## config.mk

```make
export PLATFORM = asap7
export DESIGN_NAME = if_id_queue_flat
export DESIGN_NICKNAME = d
export VERILOG_FILES = /design/src/rtl/if_id_queue_if.sv /design/src/rtl/if_id_queue.sv /design/src/flat_wrapper.sv
export SDC_FILE = /design/constraint.sdc
export NUM_CORES = 1
export LEC_CHECK = 0
export BUFFER_PORTS_ARGS = -buffer_cell BUFx2_ASAP7_75t_R
export CAP_MARGIN = 20
export CORE_MARGIN = 1.2
export CORE_UTILIZATION = 57
export CORNER = TC
export DETAILED_ROUTE_END_ITERATION = 8
export GPL_TIMING_DRIVEN = 0
export PLACE_DENSITY_LB_ADDON = 0.15
export SYNTH_ARGS = -nofsm -noshare
export SYNTH_HDL_FRONTEND = slang
export SYNTH_SLANG_ARGS = --single-unit
```

## constraint.sdc

```tcl
# times in ps, capacitances in fF
create_clock -name clk -period 470 [get_ports clk]
set_clock_uncertainty 10 [all_clocks]
set_input_delay 47 -clock clk [delete_from_list [all_inputs] [get_ports clk]]
set_output_delay 47 -clock clk [all_outputs]
set_load 2 [all_outputs]
```

## src/rtl/if_id_queue_if.sv

```systemverilog
// Fetch/decode handshake bundle for the IF/ID instruction queue.
// The master side is the pipeline environment (fetch, decode, flush source);
// the slave side is the queue itself.
interface if_id_queue_if #(
  parameter int PTRW = 1
);
  logic            flush;
  logic            ifValid;
  logic [31:0]     ifPCadded;
  logic [31:0]     ifInstruction;
  logic            PCLd;
  logic            idReady;
  logic            idValid;
  logic [31:0]     idPCadded;
  logic [31:0]     idInstruction;
  logic [PTRW:0]   count;

  modport master (
    output flush, ifValid, ifPCadded, ifInstruction, idReady,
    input  PCLd, idValid, idPCadded, idInstruction, count
  );

  modport slave (
    input  flush, ifValid, ifPCadded, ifInstruction, idReady,
    output PCLd, idValid, idPCadded, idInstruction, count
  );
endinterface

```

## src/rtl/if_id_queue.sv

```systemverilog
// IF/ID decoupling queue: a small circular buffer of {PC+4, instruction}
// pairs between fetch and decode. Fetch is throttled through PCLd when the
// buffer is full, a flush drops every queued entry, and decode sees a NOP
// (all zeros) whenever nothing is queued.
module if_id_queue #(
  parameter int DEPTH = 2,
  parameter int PTRW  = 1
) (
  input  logic         clk,
  input  logic         rst,
  if_id_queue_if.slave q
);

  localparam logic [PTRW:0] FULL_COUNT = (PTRW + 1)'(DEPTH);

  logic [63:0]     mem_q [DEPTH];
  logic [63:0]     mem_d [DEPTH];
  logic [PTRW-1:0] head_q, head_d;
  logic [PTRW-1:0] tail_q, tail_d;
  logic [PTRW:0]   count_q, count_d;

  logic full;
  logic empty;
  logic enq;
  logic deq;

  // Status and handshake qualifiers, all derived from registered occupancy so
  // PCLd never depends combinationally on idReady; flush vetoes both moves.
  always_comb begin
    full  = (count_q == FULL_COUNT);
    empty = (count_q == '0);
    enq   = q.ifValid & ~full & ~q.flush;
    deq   = ~empty & q.idReady & ~q.flush;
  end

  assign q.PCLd          = ~full;
  assign q.idValid       = ~empty;
  assign q.idPCadded     = empty ? 32'b0 : mem_q[head_q][63:32];
  assign q.idInstruction = empty ? 32'b0 : mem_q[head_q][31:0];
  assign q.count         = count_q;

  // Next-state for storage, pointers and occupancy; a full queue never enqueues
  // and an empty one never dequeues, so count stays within 0..DEPTH.
  always_comb begin
    mem_d   = mem_q;
    head_d  = head_q;
    tail_d  = tail_q;
    count_d = count_q;
    if (q.flush) begin
      head_d  = '0;
      tail_d  = '0;
      count_d = '0;
    end else begin
      if (enq) begin
        mem_d[tail_q] = {q.ifPCadded, q.ifInstruction};
        tail_d        = tail_q + PTRW'(1);
      end
      if (deq) begin
        head_d = head_q + PTRW'(1);
      end
      if (enq && !deq) begin
        count_d = count_q + (PTRW + 1)'(1);
      end else if (deq && !enq) begin
        count_d = count_q - (PTRW + 1)'(1);
      end
    end
  end

  // State registers; reset clears storage too so the NOP is guaranteed.
  always_ff @(posedge clk or posedge rst) begin
    if (rst) begin
      for (int i = 0; i < DEPTH; i++) begin
        mem_q[i] <= '0;
      end
      head_q  <= '0;
      tail_q  <= '0;
      count_q <= '0;
    end else begin
      mem_q   <= mem_d;
      head_q  <= head_d;
      tail_q  <= tail_d;
      count_q <= count_d;
    end
  end

endmodule

```

## src/flat_wrapper.sv

```systemverilog
// flat-port wrapper written by rule: the top's interface ports become plain ports
module if_id_queue_flat 
#(
  parameter int DEPTH = 2,
  parameter int PTRW  = 1
)
  (clk, rst, q_flush, q_ifValid, q_ifPCadded, q_ifInstruction, q_idReady, q_PCLd, q_idValid, q_idPCadded, q_idInstruction, q_count);
  if_id_queue_if #(.PTRW(PTRW)) q_i ();
  input  logic clk;
  input  logic rst;
  input wire logic [$bits(q_i.flush)-1:0] q_flush;
  input wire logic [$bits(q_i.ifValid)-1:0] q_ifValid;
  input wire logic [$bits(q_i.ifPCadded)-1:0] q_ifPCadded;
  input wire logic [$bits(q_i.ifInstruction)-1:0] q_ifInstruction;
  input wire logic [$bits(q_i.idReady)-1:0] q_idReady;
  output wire logic [$bits(q_i.PCLd)-1:0] q_PCLd;
  output wire logic [$bits(q_i.idValid)-1:0] q_idValid;
  output wire logic [$bits(q_i.idPCadded)-1:0] q_idPCadded;
  output wire logic [$bits(q_i.idInstruction)-1:0] q_idInstruction;
  output wire logic [$bits(q_i.count)-1:0] q_count;
  assign q_i.flush = q_flush;
  assign q_i.ifValid = q_ifValid;
  assign q_i.ifPCadded = q_ifPCadded;
  assign q_i.ifInstruction = q_ifInstruction;
  assign q_i.idReady = q_idReady;
  assign q_PCLd = q_i.PCLd;
  assign q_idValid = q_i.idValid;
  assign q_idPCadded = q_i.idPCadded;
  assign q_idInstruction = q_i.idInstruction;
  assign q_count = q_i.count;
  if_id_queue #(.DEPTH(DEPTH), .PTRW(PTRW)) u_core (.clk(clk), .rst(rst), .q(q_i));
endmodule
```

Word level (Yosys, flattened, before mapping)
Cells that the tools add are included.
Word-level totals
  logic and storage cells: 47
  input bits: 69
  bits in registers: 132
Cells by class
  bitwise operators: 9
  reductions and logical operators: 10
  add/subtract/negate cells: 4
  multiplexer cells: 15
  order comparisons: 3
  eq/ne operators: 1
Operator list (number)
  2-to-1 mux 64 bit: 4
  bitwise mux 128 bit: 1
  demux 64 bit (select 1 bit): 1
  2-to-1 mux 32 bit: 2
  2-to-1 mux 2 bit: 3
  bitwise AND 1 bit: 4
  >= comparator 2 bit, second input constant: 2
  2-to-1 mux 1 bit: 4
  inverter 1 -> 2 bit: 2
  nonzero test 2 bit: 2
  logical AND 1 bit: 3
  inverter 1 bit: 3
  nonzero test 3 bit: 1
  adder 1 bit, second input constant: 2
  adder 2 x 1 -> 2 bit, second input constant: 1
  == test 2 bit, second input constant: 1
  logical NOT 1 bit: 2
  logical NOT 2 bit: 1
  < comparator 2 x 1 -> 1 bit, second input constant: 1
  AND reduction 2 bit: 1
  subtractor 2 x 1 -> 2 bit, second input constant: 1

Depth between registers and ports, before layout
Gate-level depths: netlist (run 1).
  word-level depth: 9
  gate-level depth with buffers: 6

Worst setup path before layout (run 1)
No wires, ideal clock.
  path type: register to output
  start: register u_core.count_q[0], in the netlist u_core.q.count[0]
  end: output q_idInstruction[0]
  stages on the path, launching flop included: 5
  data arrival time: 206.4 ps
  path slack: 206.6 ps
  path buffers: 2
  cells stage by stage: DFFASRHQNx1 -> NAND2x1 -> BUFx2 -> BUFx2 -> OA211x2
Between the ends
  longest elaborated chain between the ends: 2
RTL lines
  from (decl): RTL line if_id_queue.sv:20  | logic [PTRW:0] count_q, count_d;
  from (signal assigned): RTL line if_id_queue.sv:82  | count_q <= count_d;
  logical NOT 2 bit: RTL line if_id_queue.sv:31  | empty = (count_q == '0);
  2-to-1 mux 32 bit: RTL line if_id_queue.sv:39  | assign q.idInstruction = empty ? 32'b0 : mem_q[head_q][31:0];
  to (decl): RTL line flat_wrapper.sv:19  | output wire logic [$bits(q_i.idInstruction)-1:0] q_idInstruction;
Every way passes these cells.

Worst setup path in the final report (run 1)
  start: register u_core.count_q[0], in the netlist u_core.q.count[0]
  end: output q_idPCadded[27]
Between the ends
  longest elaborated chain between the ends: 2
RTL lines
  logical NOT 2 bit: RTL line if_id_queue.sv:31
  2-to-1 mux 32 bit: RTL line if_id_queue.sv:38  | assign q.idPCadded = empty ? 32'b0 : mem_q[head_q][63:32];
  to (decl): RTL line flat_wrapper.sv:18  | output wire logic [$bits(q_i.idPCadded)-1:0] q_idPCadded;
Every way passes these cells.

==> results by group, run 1 <==
GRT
  – First-pass GRT wire length: ~3900 um
  – Total gr overflow: 0
  – Global-route usage over all layers: approximately an eighth
  – Largest net degree at the start of global routing: 53
  – Vias in the first global route: roughly 8,000

Finish
  – Register area: ~50 um2
  – Fraction of layout cells with a size suffix above 1: just under 50%
  – Diodes inserted: 0
  – Final Instance Count excl. Fillers: roughly 1,300
  – Fin nets: about 1,200
  – Area of the multi-input gates: approximately 40 um2
  – Post-route cell area: roughly 140 um2
  – FILL cells: approximately 900
  – Area Growth Syn to Fin: 33.47%

Setup path
  – CP dominant cell by count: BUFx2
  – Buf/Inv on CP: 3
  – Reg-to-Reg End: u_core.mem_q[54]$_DFFE_PP0P_
  – CP top delay family: buffers and inverters
  – Reg2reg setup slack: between 150 and 200 ps
  – Crit Path Class: flip-flop to output pin
  – CP Launch Type: flip-flop
  – R2R cell count: 5
  – CP peak stage delay: roughly 88 ps
  – Crit path max fanout: 10
  – Worst Path Arrival: approximately 350 ps
  – Worst r2r src: u_core.q.count[0]$_DFFE_PP0P_
  – Critical Path Slowest Stage Cell: DFFASRHQNx1
  – Nature of the critical path endpoint: output pin
  – Crit-path cells: NAND2x1 > BUFx2 > BUFx2 > OA211x2 > BUFx2
  – Critical Path RT: 413 ps

Hold path
  – Min-delay src: q_flush
  – Worst Hold Path EP: u_core.q.count[1]$_DFFE_PP0P_
  – Worst Hold Depth: 4
  – HP Class: input port to flip-flop

Synth
  – Post-Syn Instances: approximately 740
  – Count of different cell masters after synthesis: 18
  – Post-synthesis area per instance: 0.1389 um2
  – Area leader, netlist: DFFASRHQNx1
  – Number of synthesis warnings: 1
  – Synthesized flop and latch total: 132
  – Register area share after synthesis: 49.01%
  – Post-synthesis cell area: roughly 100 um2
  – Largest cells by area after synthesis: DFFASRHQNx1, OA21x2, AO21x1, OA211x2, NAND2x1
  – Yosys top cell area share: 49.01%

CTS
  – Clock root buffer: BUFx4
  – Clk slew on worst S/H paths: about 14 ps
  – TritonCTS Sinks: between 100 and 150
  – Worst skew pair latency: approximately 83 ps
  – Cts bufs inserted: 17
  – CTS tree: done
  – Gates resized, CTS repair: 0
  – CTS H-tree depth: 4
  – Setup Fix Bufs, Post-CTS: 0
  – CTS Buffer Depth: 2

Drt
  – Post-Route WL: about 2500 um
  – Wl on M2: between 800 and 900 um
  – M4 routed WL: slightly above 300 um
  – DRC violations left: 0
  – 1st-pass router iterations: 4
  – M3 WL: 1275 um
  – Via count: approximately 8,400
  – Vias per Instance: about 6.7
  – Initial detailed-routing violation count: 130
  – Final ANT Viol Nets: 0
  – WL/cell: between 1.5 and 2 um
  – Top Layer Used: M5

Placed design
  – # port buffers: roughly 140
  – Final GP Congestion: 0.5591
  – Post-DP HPWL: between 1500 and 2000 um
  – Cell Area, Placed: around 120 um2
  – Placed Cells: between 1,000 and 1,500

Die
  – Io pins: around 140
  – Row cnt: just under 50
  – Starting Density: roughly 58%
  – Die X: 15.78 um
  – Die ar.: 249.1 um2
  – Core Region: approximately 180 um2
  – Chip height: approximately 16 um

Run
  – Max_cap viols: 0

Status
  – Status: finished clean

Timing
  – Post-route minimum period: roughly 400 ps
  – Relative slew slack: ~69%
  – Fin crit share: 85.54%
  – RSZ-0062 raised after global routing: no
  – Setup_tns: 0 ps
  – Final hold vios: 0
  – Max Freq: approximately 2.5 GHz
  – Slew @ Worst Pin: 99.29 ps
  – Final setup viols: 0
  – Max Slew Vio Count: 0

Pwr
  – VDD IR max: 3553 uV
  – Power Total: 0.001259 W
  – Leak: about 100 nW
  – Power per Cell Area: 9240 mW/mm2
==> power breakdown <==
group / total, W / internal, W / leakage, nW / switching, W
clock network: 0.000332 / 0.000208 / 7.16 / 0.000124
registers: 0.000481 / 0.000439 / 24.6 / 0.0000425
logic: 0.000446 / 0.000248 / 69.1 / 0.000197
total: 0.00126 / 0.000895 / 101 / 0.000364
==> repair_timing <==
| action | CTS | global route |
|---|---|---|
| hold buffers | 134 | 0 |
| hold endpoints to repair | 170 | 0 |
| endpoints found under the setup margin | 0 | 0 |
==> per-layer routing <==
layer  global-route usage, %  up-vias
M7                         0        -
M6                         0        0
M2                     26.64     4582
M3                     26.30      636
M1                         -     3126
M5                     3.218        0
M4                     3.676       97
==> worst max-delay path by stage <==
| stage | slack, ps | from | cells past startpoint | end |
|---|---|---|---|---|
| after global placement | -55 | rst | 2 | u_core.mem_q[92]$_DFFE_PP0P_ |
| after global routing | 56 | u_core.q.count[0]$_DFFE_PP0P_ | 5 | q_idPCadded[7] |
| after detailed placement | 160 | u_core.q.count[0]$_DFFE_PP0P_ | 5 | q_idPCadded[3] |
| after floorplan | 57 | rst | 1 | u_core.head_q$_DFFE_PP0P_ |
| final | 68 | u_core.q.count[0]$_DFFE_PP0P_ | 5 | q_idPCadded[27] |
| after CTS | 71 | u_core.q.count[0]$_DFFE_PP0P_ | 5 | q_idPCadded[3] |
==> area by class of cell <==
cell class | instances | share of cell area (%)
plain buffers | 62 | 4.793
clock buffers | 29 | 3.605
clock inverters | 2 | 0.1070
inverters | 135 | 4.397
multi-input cells | 405 | 29.01
flip-flops and latches | 132 | 36.72
well taps | 98 | 2.097
tie cells | 132 | 4.237
repair buffers | 271 | 15.03
==> cells in the mapped netlist <==
cell and n:
NAND2x2 2, NAND2x1 68, OR3x1 2, XNOR2x2 1
BUFx6f 25, AND2x2 1, AND3x1 1, INVx4 1
TIEHIx1 1, AO21x1 129, DFFASRHQNx1 132, INVx1 134
NOR2x1 1, BUFx2 36, AOI21x1 2, BUFx12f 1
OA21x2 131, OA211x2 67
==> cells by family (layout without fill, tap and decap cells) <==
logic type             count (synthesis)  count (layout)  share of synthesized area (%)
AO/OA/AOI/OAI                        329             329                          32.03
buffers and inverters                197             499                          12.22
flip-flops                           132             132                          49.01
AND/OR/NAND/NOR                       75              75                          6.540
other                                  1             132                        0.04284
XOR/XNOR                               1               1                         0.1571
==> stage by stage <==
step           hold slack, ps  utilization [%]  setup slack [ps]
2_1_floorplan           33.98                -             57.18
3_3_place_gp            53.87            68.31            -54.70
3_5_place_dp            54.50            68.83             159.9
4_1_cts                 1.036            77.23             70.89
5_1_grt                0.7679            77.23             56.42
6_report                4.274            77.23             67.94
==> worst register-to-register path, stage delays in order, from the launching register on <==
cell and delay (ps):
DFFASRHQNx1 87, INVx4 16, OA211x2 50, NAND2x2 45
BUFx6f 36, OA21x2 27
==> registers in the layout (all words and copies together), names as in the netlist <==
| signal | cells |
|---|---|
| u_core.mem_q | 128 |
| u_core.head_q | 1 |
| u_core.tail_q | 1 |
| u_core.q.count | 2 |
==> cells in the final DEF, fill, tap and decap left out, types with 4 or more instances in the layout <==
| cell type | count |
|---|---|
| BUFx2 | 311 |
| INVx1 | 133 |
| DFFASRHQNx1 | 132 |
| TIEHIx1 | 132 |
| OA21x2 | 131 |
| AO21x1 | 129 |
| NAND2x1 | 68 |
| OA211x2 | 67 |
| BUFx6f | 25 |
| BUFx10 | 18 |
| BUFx8 | 4 |
No activity file was read; power rests on OpenSTA's default activity.
==> inputs of run 2 (changes only) <==
Settings changed: MAX_ROUTING_LAYER from default to M5.
==> run 2 against run 1 <==
  * Register-to-register slack worse by 3 ps
  * Sequential share of layout area unchanged
  * Final cell count is the same
  * Largest power group unchanged
  * Non-clock buffer count did not move
  * Worst setup slack gained 1.2 ps
  * Highest routed layer unchanged
  * Worst hold slack better by 0.14 ps
  * Largest cell class unchanged
==> results by group, run 2 (synthesis gave the netlist of run 1 again) <==
Placed design
  – Placed Cells: roughly 1,100
  – # port buffers: roughly 140
  – Post-DP HPWL: 1674 um
  – Placement Setup Slack: approximately 160 ps
  – Final GP Congestion: 0.6165

Drt
  – Via count: about 8,400
  – WL/cell: just under 2 um
  – Vias per Instance: around 6.6
  – Final ANT Viol Nets: 0
  – Post-Route WL: ~2500 um
  – DRC violations left: 0
  – Initial detailed-routing violation count: 198
  – 1st-pass router iterations: 5

Timing
  – Fin crit share: around 85%
  – RSZ-0062 raised after global routing: no
  – Max Slew Vio Count: 0
  – Post-route minimum period: approximately 400 ps
  – Final setup viols: 0
  – Relative slew slack: approximately two thirds
  – Slew @ Worst Pin: between 100 and 150 ps
  – Post-route setup slack: approximately 69 ps
  – Hold Slack: roughly 4.4 ps
  – Max Freq: ~2.5 GHz
  – Final hold vios: 0

Setup path
  – Critical Path Slowest Stage Cell: DFFASRHQNx1
  – CP Launch Type: flip-flop
  – Worst r2r src: u_core.q.count[0]$_DFFE_PP0P_
  – Crit-path cells: NAND2x1 > BUFx2 > BUFx2 > OA211x2 > BUFx2
  – Crit path max fanout: 10
  – CP top delay family: buffers and inverters
  – Reg-to-Reg End: u_core.mem_q[54]$_DFFE_PP0P_
  – Buf/Inv on CP: 3
  – R2R cell count: 5
  – Critical Path RT: roughly 410 ps
  – CP peak stage delay: roughly 88 ps
  – Setup crit start: u_core.q.count[0]$_DFFE_PP0P_
  – Worst Path Arrival: around 340 ps
  – Nature of the critical path endpoint: output pin
  – Reg2reg setup slack: about 180 ps
  – CP dominant cell by count: BUFx2
  – Crit Path Class: flip-flop to output pin

CTS
  – CTS H-tree depth: 4
  – Gates resized, CTS repair: 0
  – Cts bufs inserted: 17
  – CTS tree: done
  – Clk slew on worst S/H paths: approximately 14 ps
  – Setup Fix Bufs, Post-CTS: 0
  – Clock root buffer: BUFx4
  – Worst skew pair latency: approximately 83 ps
  – CTS Buffer Depth: 2
  – TritonCTS Sinks: about 130

Pwr
  – Clk pwr share: between 20% and 30%
  – Pint: roughly 0.0009 W
  – Gate power share: 35.4%
  – Switch share: between 20% and 30%
  – Power per Cell Area: roughly 9000 mW/mm2
  – VDD IR max: between 3000 and 4000 uV
  – Switching power total: ~0.00036 W
  – Sequential share of power: 38.2%
  – Leak: 100.9 nW

Hold path
  – Min-delay src: q_flush
  – Worst Hold Path EP: u_core.q.count[1]$_DFFE_PP0P_
  – Worst Hold Depth: 4
  – HP Class: input port to flip-flop

GRT
  – Total gr overflow: 0
  – First-pass GRT wire length: just under 4000 um
  – Global-route usage over all layers: ~16%
  – Vias in the first global route: ~8,000
  – Largest net degree at the start of global routing: between 50 and 60

Finish
  – Area Growth Syn to Fin: 33.47%
  – Final Instance Count excl. Fillers: between 1,000 and 1,500
  – Most common cell after layout, fill and taps aside: BUFx2
  – Most frequent cells in the layout: BUFx2, INVx1, DFFASRHQNx1, TIEHIx1, OA21x2
  – Max reg flops: roughly 130
  – FILL cells: 902
  – Fin nets: around 1,200
  – Top reg by flops: u_core.mem_q
  – Diodes inserted: 0
  – Fraction of layout cells with a size suffix above 1: approximately half

Die
  – Chip height: 15.78 um
  – Die X: 15.78 um
  – Core Region: about 180 um2
  – Starting Density: between 50% and 60%
  – Die ar.: 249.1 um2
  – Io pins: between 100 and 150
  – Row cnt: 49

Status
  – Status: finished clean

Run
  – Max_cap viols: 0
==> run 2: what timing repair did <==
item,CTS,global route
hold endpoints to repair,170,0
endpoints found under the setup margin,0,0
hold buffers,134,0
==> run 2: metal layers <==
metal  up-vias  wire (um)  GRT usage, %  share of wire, %
M4          98        288         3.501                12
M1        3126          -             -                 -
M6           0          0             -                 0
M3         644       1272         26.17                51
M7           -          0             -                 0
M2        4519        817         26.76                33
M5           0         91         3.432               3.7
==> run 2: power by group through the flow <==
stage                     Sequential (W)  Combinational, W  Clock, W
final                           0.000481          0.000446  0.000332
after detailed placement        0.000488          0.000421         0
after global routing            0.000486          0.000468  0.000345
after global placement          0.000489          0.000415         0
after floorplan                 0.000485          0.000347         0
after CTS                       0.000481          0.000442  0.000333
==> run 2: layout make-up <==
cell class                      instances  area, um2  area share [%]
Tap cell                               98      2.858           2.097
Multi-Input combinational cell        405      39.54           29.01
Inverter                              135      5.992           4.397
Sequential cell                       132      50.04           36.72
Clock inverter                          2     0.1458          0.1070
Clock buffer                           29      4.913           3.605
Tie cell                              132      5.774           4.237
Buffer                                 62      6.532           4.793
Timing Repair Buffer                  271      20.48           15.03
==> run 2: stage by stage <==
step                area [um2]  power (W)  setup TNS [ps]  util (%)
global route             136.3   0.001298               0     77.23
global placement         120.5  0.0009033           -6380     68.31
detailed placement       121.5  0.0009085               0     68.83
floorplan                107.8  0.0008324               0         -
finish                   136.3   0.001259               0     77.23
CTS                      136.3   0.001256               0     77.23
==> run 2: worst max-delay path by stage <==
stage | end | slack, ps | cells past startpoint
floorplan | u_core.head_q$_DFFE_PP0P_ | 57 | 1
global placement | u_core.mem_q[92]$_DFFE_PP0P_ | -55 | 2
CTS | q_idPCadded[3] | 71 | 5
finish | q_idPCadded[5] | 69 | 5
global route | q_idPCadded[7] | 56 | 5
detailed placement | q_idPCadded[3] | 160 | 5
==> run 2: worst reg2reg max path, stage by stage, from the launching register on <==
cell and delay, ps:
DFFASRHQNx1 87, INVx4 17, OA211x2 50, NAND2x2 45, BUFx6f 37, OA21x2 27
==> inputs of run 3 (changes only) <==
Settings changed: ABC_AREA from default to 1.
==> run 3 against run 2 <==
  * Register-to-register slack improved by 24 ps
  * Worst setup slack better by 18 ps
  * Clock-buffer cell count unchanged
  * Sequential share of layout area up 0.48 points
  * Critical endpoint is now q_idInstruction[29]
==> results by group, run 3 <==
Finish
  – Fraction of layout cells with a size suffix above 1: roughly 48%
  – Area Growth Syn to Fin: 33.88%
  – Most frequent cells in the layout: BUFx2, NOR2x1, DFFASRHQNx1, TIEHIx1, AO21x2
  – Max reg flops: 128
  – FILL cells: approximately 800
  – Fin nets: 1,162
  – Post-route cell area: around 130 um2
  – Diodes inserted: 0
  – Most common cell after layout, fill and taps aside: BUFx2
  – Top reg by flops: u_core.mem_q

Placed design
  – Post-DP HPWL: roughly 1600 um
  – Placement Setup Slack: 177.1 ps
  – Final GP Congestion: ~0.63
  – Cell Area, Placed: roughly 120 um2
  – # port buffers: between 100 and 150

Run
  – Max_cap viols: 0

Pwr
  – Power per Cell Area: 14,800 mW/mm2
  – VDD IR max: approximately 4300 uV
  – Leak: approximately 98 nW
  – Power Total: 0.001991 W

Synth
  – Register area share after synthesis: between 40% and 50%
  – Yosys top cell area share: 49.80%
  – Post-synth top cells: NOR2x1, DFFASRHQNx1, AO21x2
  – Post-synthesis area per instance: between 0.1 and 0.15 um2
  – Post-Syn Instances: roughly 670
  – Number of synthesis warnings: 1
  – Area leader, netlist: DFFASRHQNx1
  – Async set-or-reset flop fraction in the synthesized netlist: between 90% and 100%
  – Post-synthesis cell area: 100.5 um2
  – Largest cells by area after synthesis: DFFASRHQNx1, NOR2x1, AO21x2, OA211x2, NAND2x1
  – Top FF cell, synth: DFFASRHQNx1
  – Synthesized flop and latch total: roughly 130
  – Most frequent cell after synthesis: NOR2x1
  – Count of different cell masters after synthesis: 23

CTS
  – CTS H-tree depth: 4
  – TritonCTS Sinks: approximately 130
  – Clk slew on worst S/H paths: approximately 14 ps
  – Setup Fix Bufs, Post-CTS: 0
  – Clock root buffer: BUFx4
  – CTS tree: done
  – CTS Buffer Depth: 2
  – Cts bufs inserted: 17
  – Worst skew pair latency: roughly 84 ps

Timing
  – Relative slew slack: 69.39%
  – Slew @ Worst Pin: between 90 and 100 ps
  – Post-route minimum period: between 300 and 400 ps
  – Max Freq: around 2.6 GHz
  – RSZ-0062 raised after global routing: no
  – Post-route setup slack: slightly below 90 ps
  – Final setup viols: 0
  – Final hold vios: 0
  – Max Slew Vio Count: 0
  – Fin crit share: roughly four fifths

Setup path
  – Reg2reg setup slack: 200 ps
  – Critical Path RT: roughly 410 ps
  – Reg-to-Reg End: u_core.mem_q[31]$_DFFE_PP0P_
  – Worst Path Arrival: ~330 ps
  – CP Launch Type: flip-flop
  – Crit-path cells: BUFx3 > NAND2x1 > BUFx2 > BUFx2 > OA211x2 > BUFx2
  – Critical Path Slowest Stage Cell: DFFASRHQNx1
  – Worst r2r src: u_core.q.count[1]$_DFFE_PP0P_
  – CP peak stage delay: 54 ps
  – Crit path max fanout: 10
  – Crit Path Class: flip-flop to output pin
  – CP dominant cell by count: BUFx2
  – R2R cell count: 9
  – Nature of the critical path endpoint: output pin

Drt
  – Vias per Instance: 6.531
  – WL/cell: between 1.5 and 2 um
  – DRC violations left: 0
  – Via count: approximately 8,000
  – Post-Route WL: approximately 2400 um
  – M4 routed WL: 254 um
  – Initial detailed-routing violation count: approximately 190
  – Final ANT Viol Nets: 0
  – M3 WL: about 1200 um
  – 1st-pass router iterations: 4
  – Wl on M2: between 700 and 800 um

GRT
  – Vias in the first global route: ~7,700
  – Largest net degree at the start of global routing: 60
  – Global-route usage over all layers: approximately 16%
  – Total gr overflow: 0
  – First-pass GRT wire length: 3801 um

Die
  – Starting Density: 58.61%
  – Row cnt: 48
  – Die ar.: 245.8 um2
  – Die X: 15.68 um
  – Chip height: between 15 and 20 um
  – Core Region: around 170 um2
  – Io pins: about 140

Hold path
  – Worst Hold Depth: 5
  – Min-delay src: q_flush
  – HP Class: input port to flip-flop
  – Worst Hold Path EP: u_core.q.count[0]$_DFFE_PP0P_

Status
  – Status: finished clean
run 3: per-layer routing:
layer  vias up  part of all wire, %  global-route usage [%]
M6           0                    0                       -
M3         604                   52                   25.61
M2        4256                   33                   26.20
M7           -                    0                       -
M1        2883                    -                       -
M4         101                   11                   2.923
M5           0                  4.0                   3.425
run 3: metrics by stage:
| stage | hold WS, ps | setup TNS [ps] | utilization, % | std cells |
|---|---|---|---|---|
| 6_report | 7.345 | 0 | 78.46 | 1201 |
| 5_1_grt | 5.308 | 0 | 78.46 | 1201 |
| 3_3_place_gp | 63.20 | -5517 | 69.36 | 1036 |
| 2_1_floorplan | 44.90 | 0 | - | 804 |
| 3_5_place_dp | 50.64 | 0 | 69.90 | 1038 |
| 4_1_cts | 5.247 | 0 | 78.46 | 1201 |
run 3: worst max path at each step:
stage | start | endpoint | cells after the start
finish | u_core.q.count[0]$_DFFE_PP0P_ | q_idInstruction[29] | 6
global route | u_core.q.count[0]$_DFFE_PP0P_ | q_idInstruction[10] | 6
CTS | u_core.q.count[0]$_DFFE_PP0P_ | q_idInstruction[29] | 6
detailed placement | u_core.q.count[0]$_DFFE_PP0P_ | q_idInstruction[29] | 6
global placement | rst | u_core.mem_q[56]$_DFFE_PP0P_ | 2
floorplan | rst | u_core.head_q$_DFFE_PP0P_ | 1
run 3: logic make-up after synthesis:
family | after synthesis | share of synthesized area [%]
flops | 132 | 49.80
simple gates | 216 | 19.18
buf+inv | 122 | 9.721
xor+xnor | 1 | 0.1596
compound gates | 201 | 21.10
other cells | 1 | 0.04353
run 3: what timing repair did:
action                     4_1_cts  5_1_grt
hold buffers                   132        0
hold endpoints to repair       149        0
gates resized for setup          0        0
setup endpoints to repair        0        0
run 3: cell type report:
class / instances / area [um2] / share of cell area (%)
inverter: 71 / 3.222 / 2.395
multi-input combinational: 418 / 40.63 / 30.20
tie: 132 / 5.774 / 4.292
sequential: 132 / 50.04 / 37.20
timing repair buffer: 270 / 20.41 / 15.17
buffer: 51 / 6.590 / 4.899
clock inverter: 2 / 0.1458 / 0.1084
clock buffer: 29 / 4.913 / 3.652
tap: 96 / 2.799 / 2.081
run 3: report_power, final:
part           internal, W  leakage (nW)  total [W]  switching (W)
clock network     0.000208          7.16   0.000332       0.000124
registers         0.000568          22.7   0.000703       0.000135
logic             0.000520          67.8   0.000956       0.000436
run 3: critical path: cells and delay by family, from the launching register on:
family	cells	cell delay, ps
buf+inv	4	124
flops	1	54
compound gates	1	42
simple gates	1	18
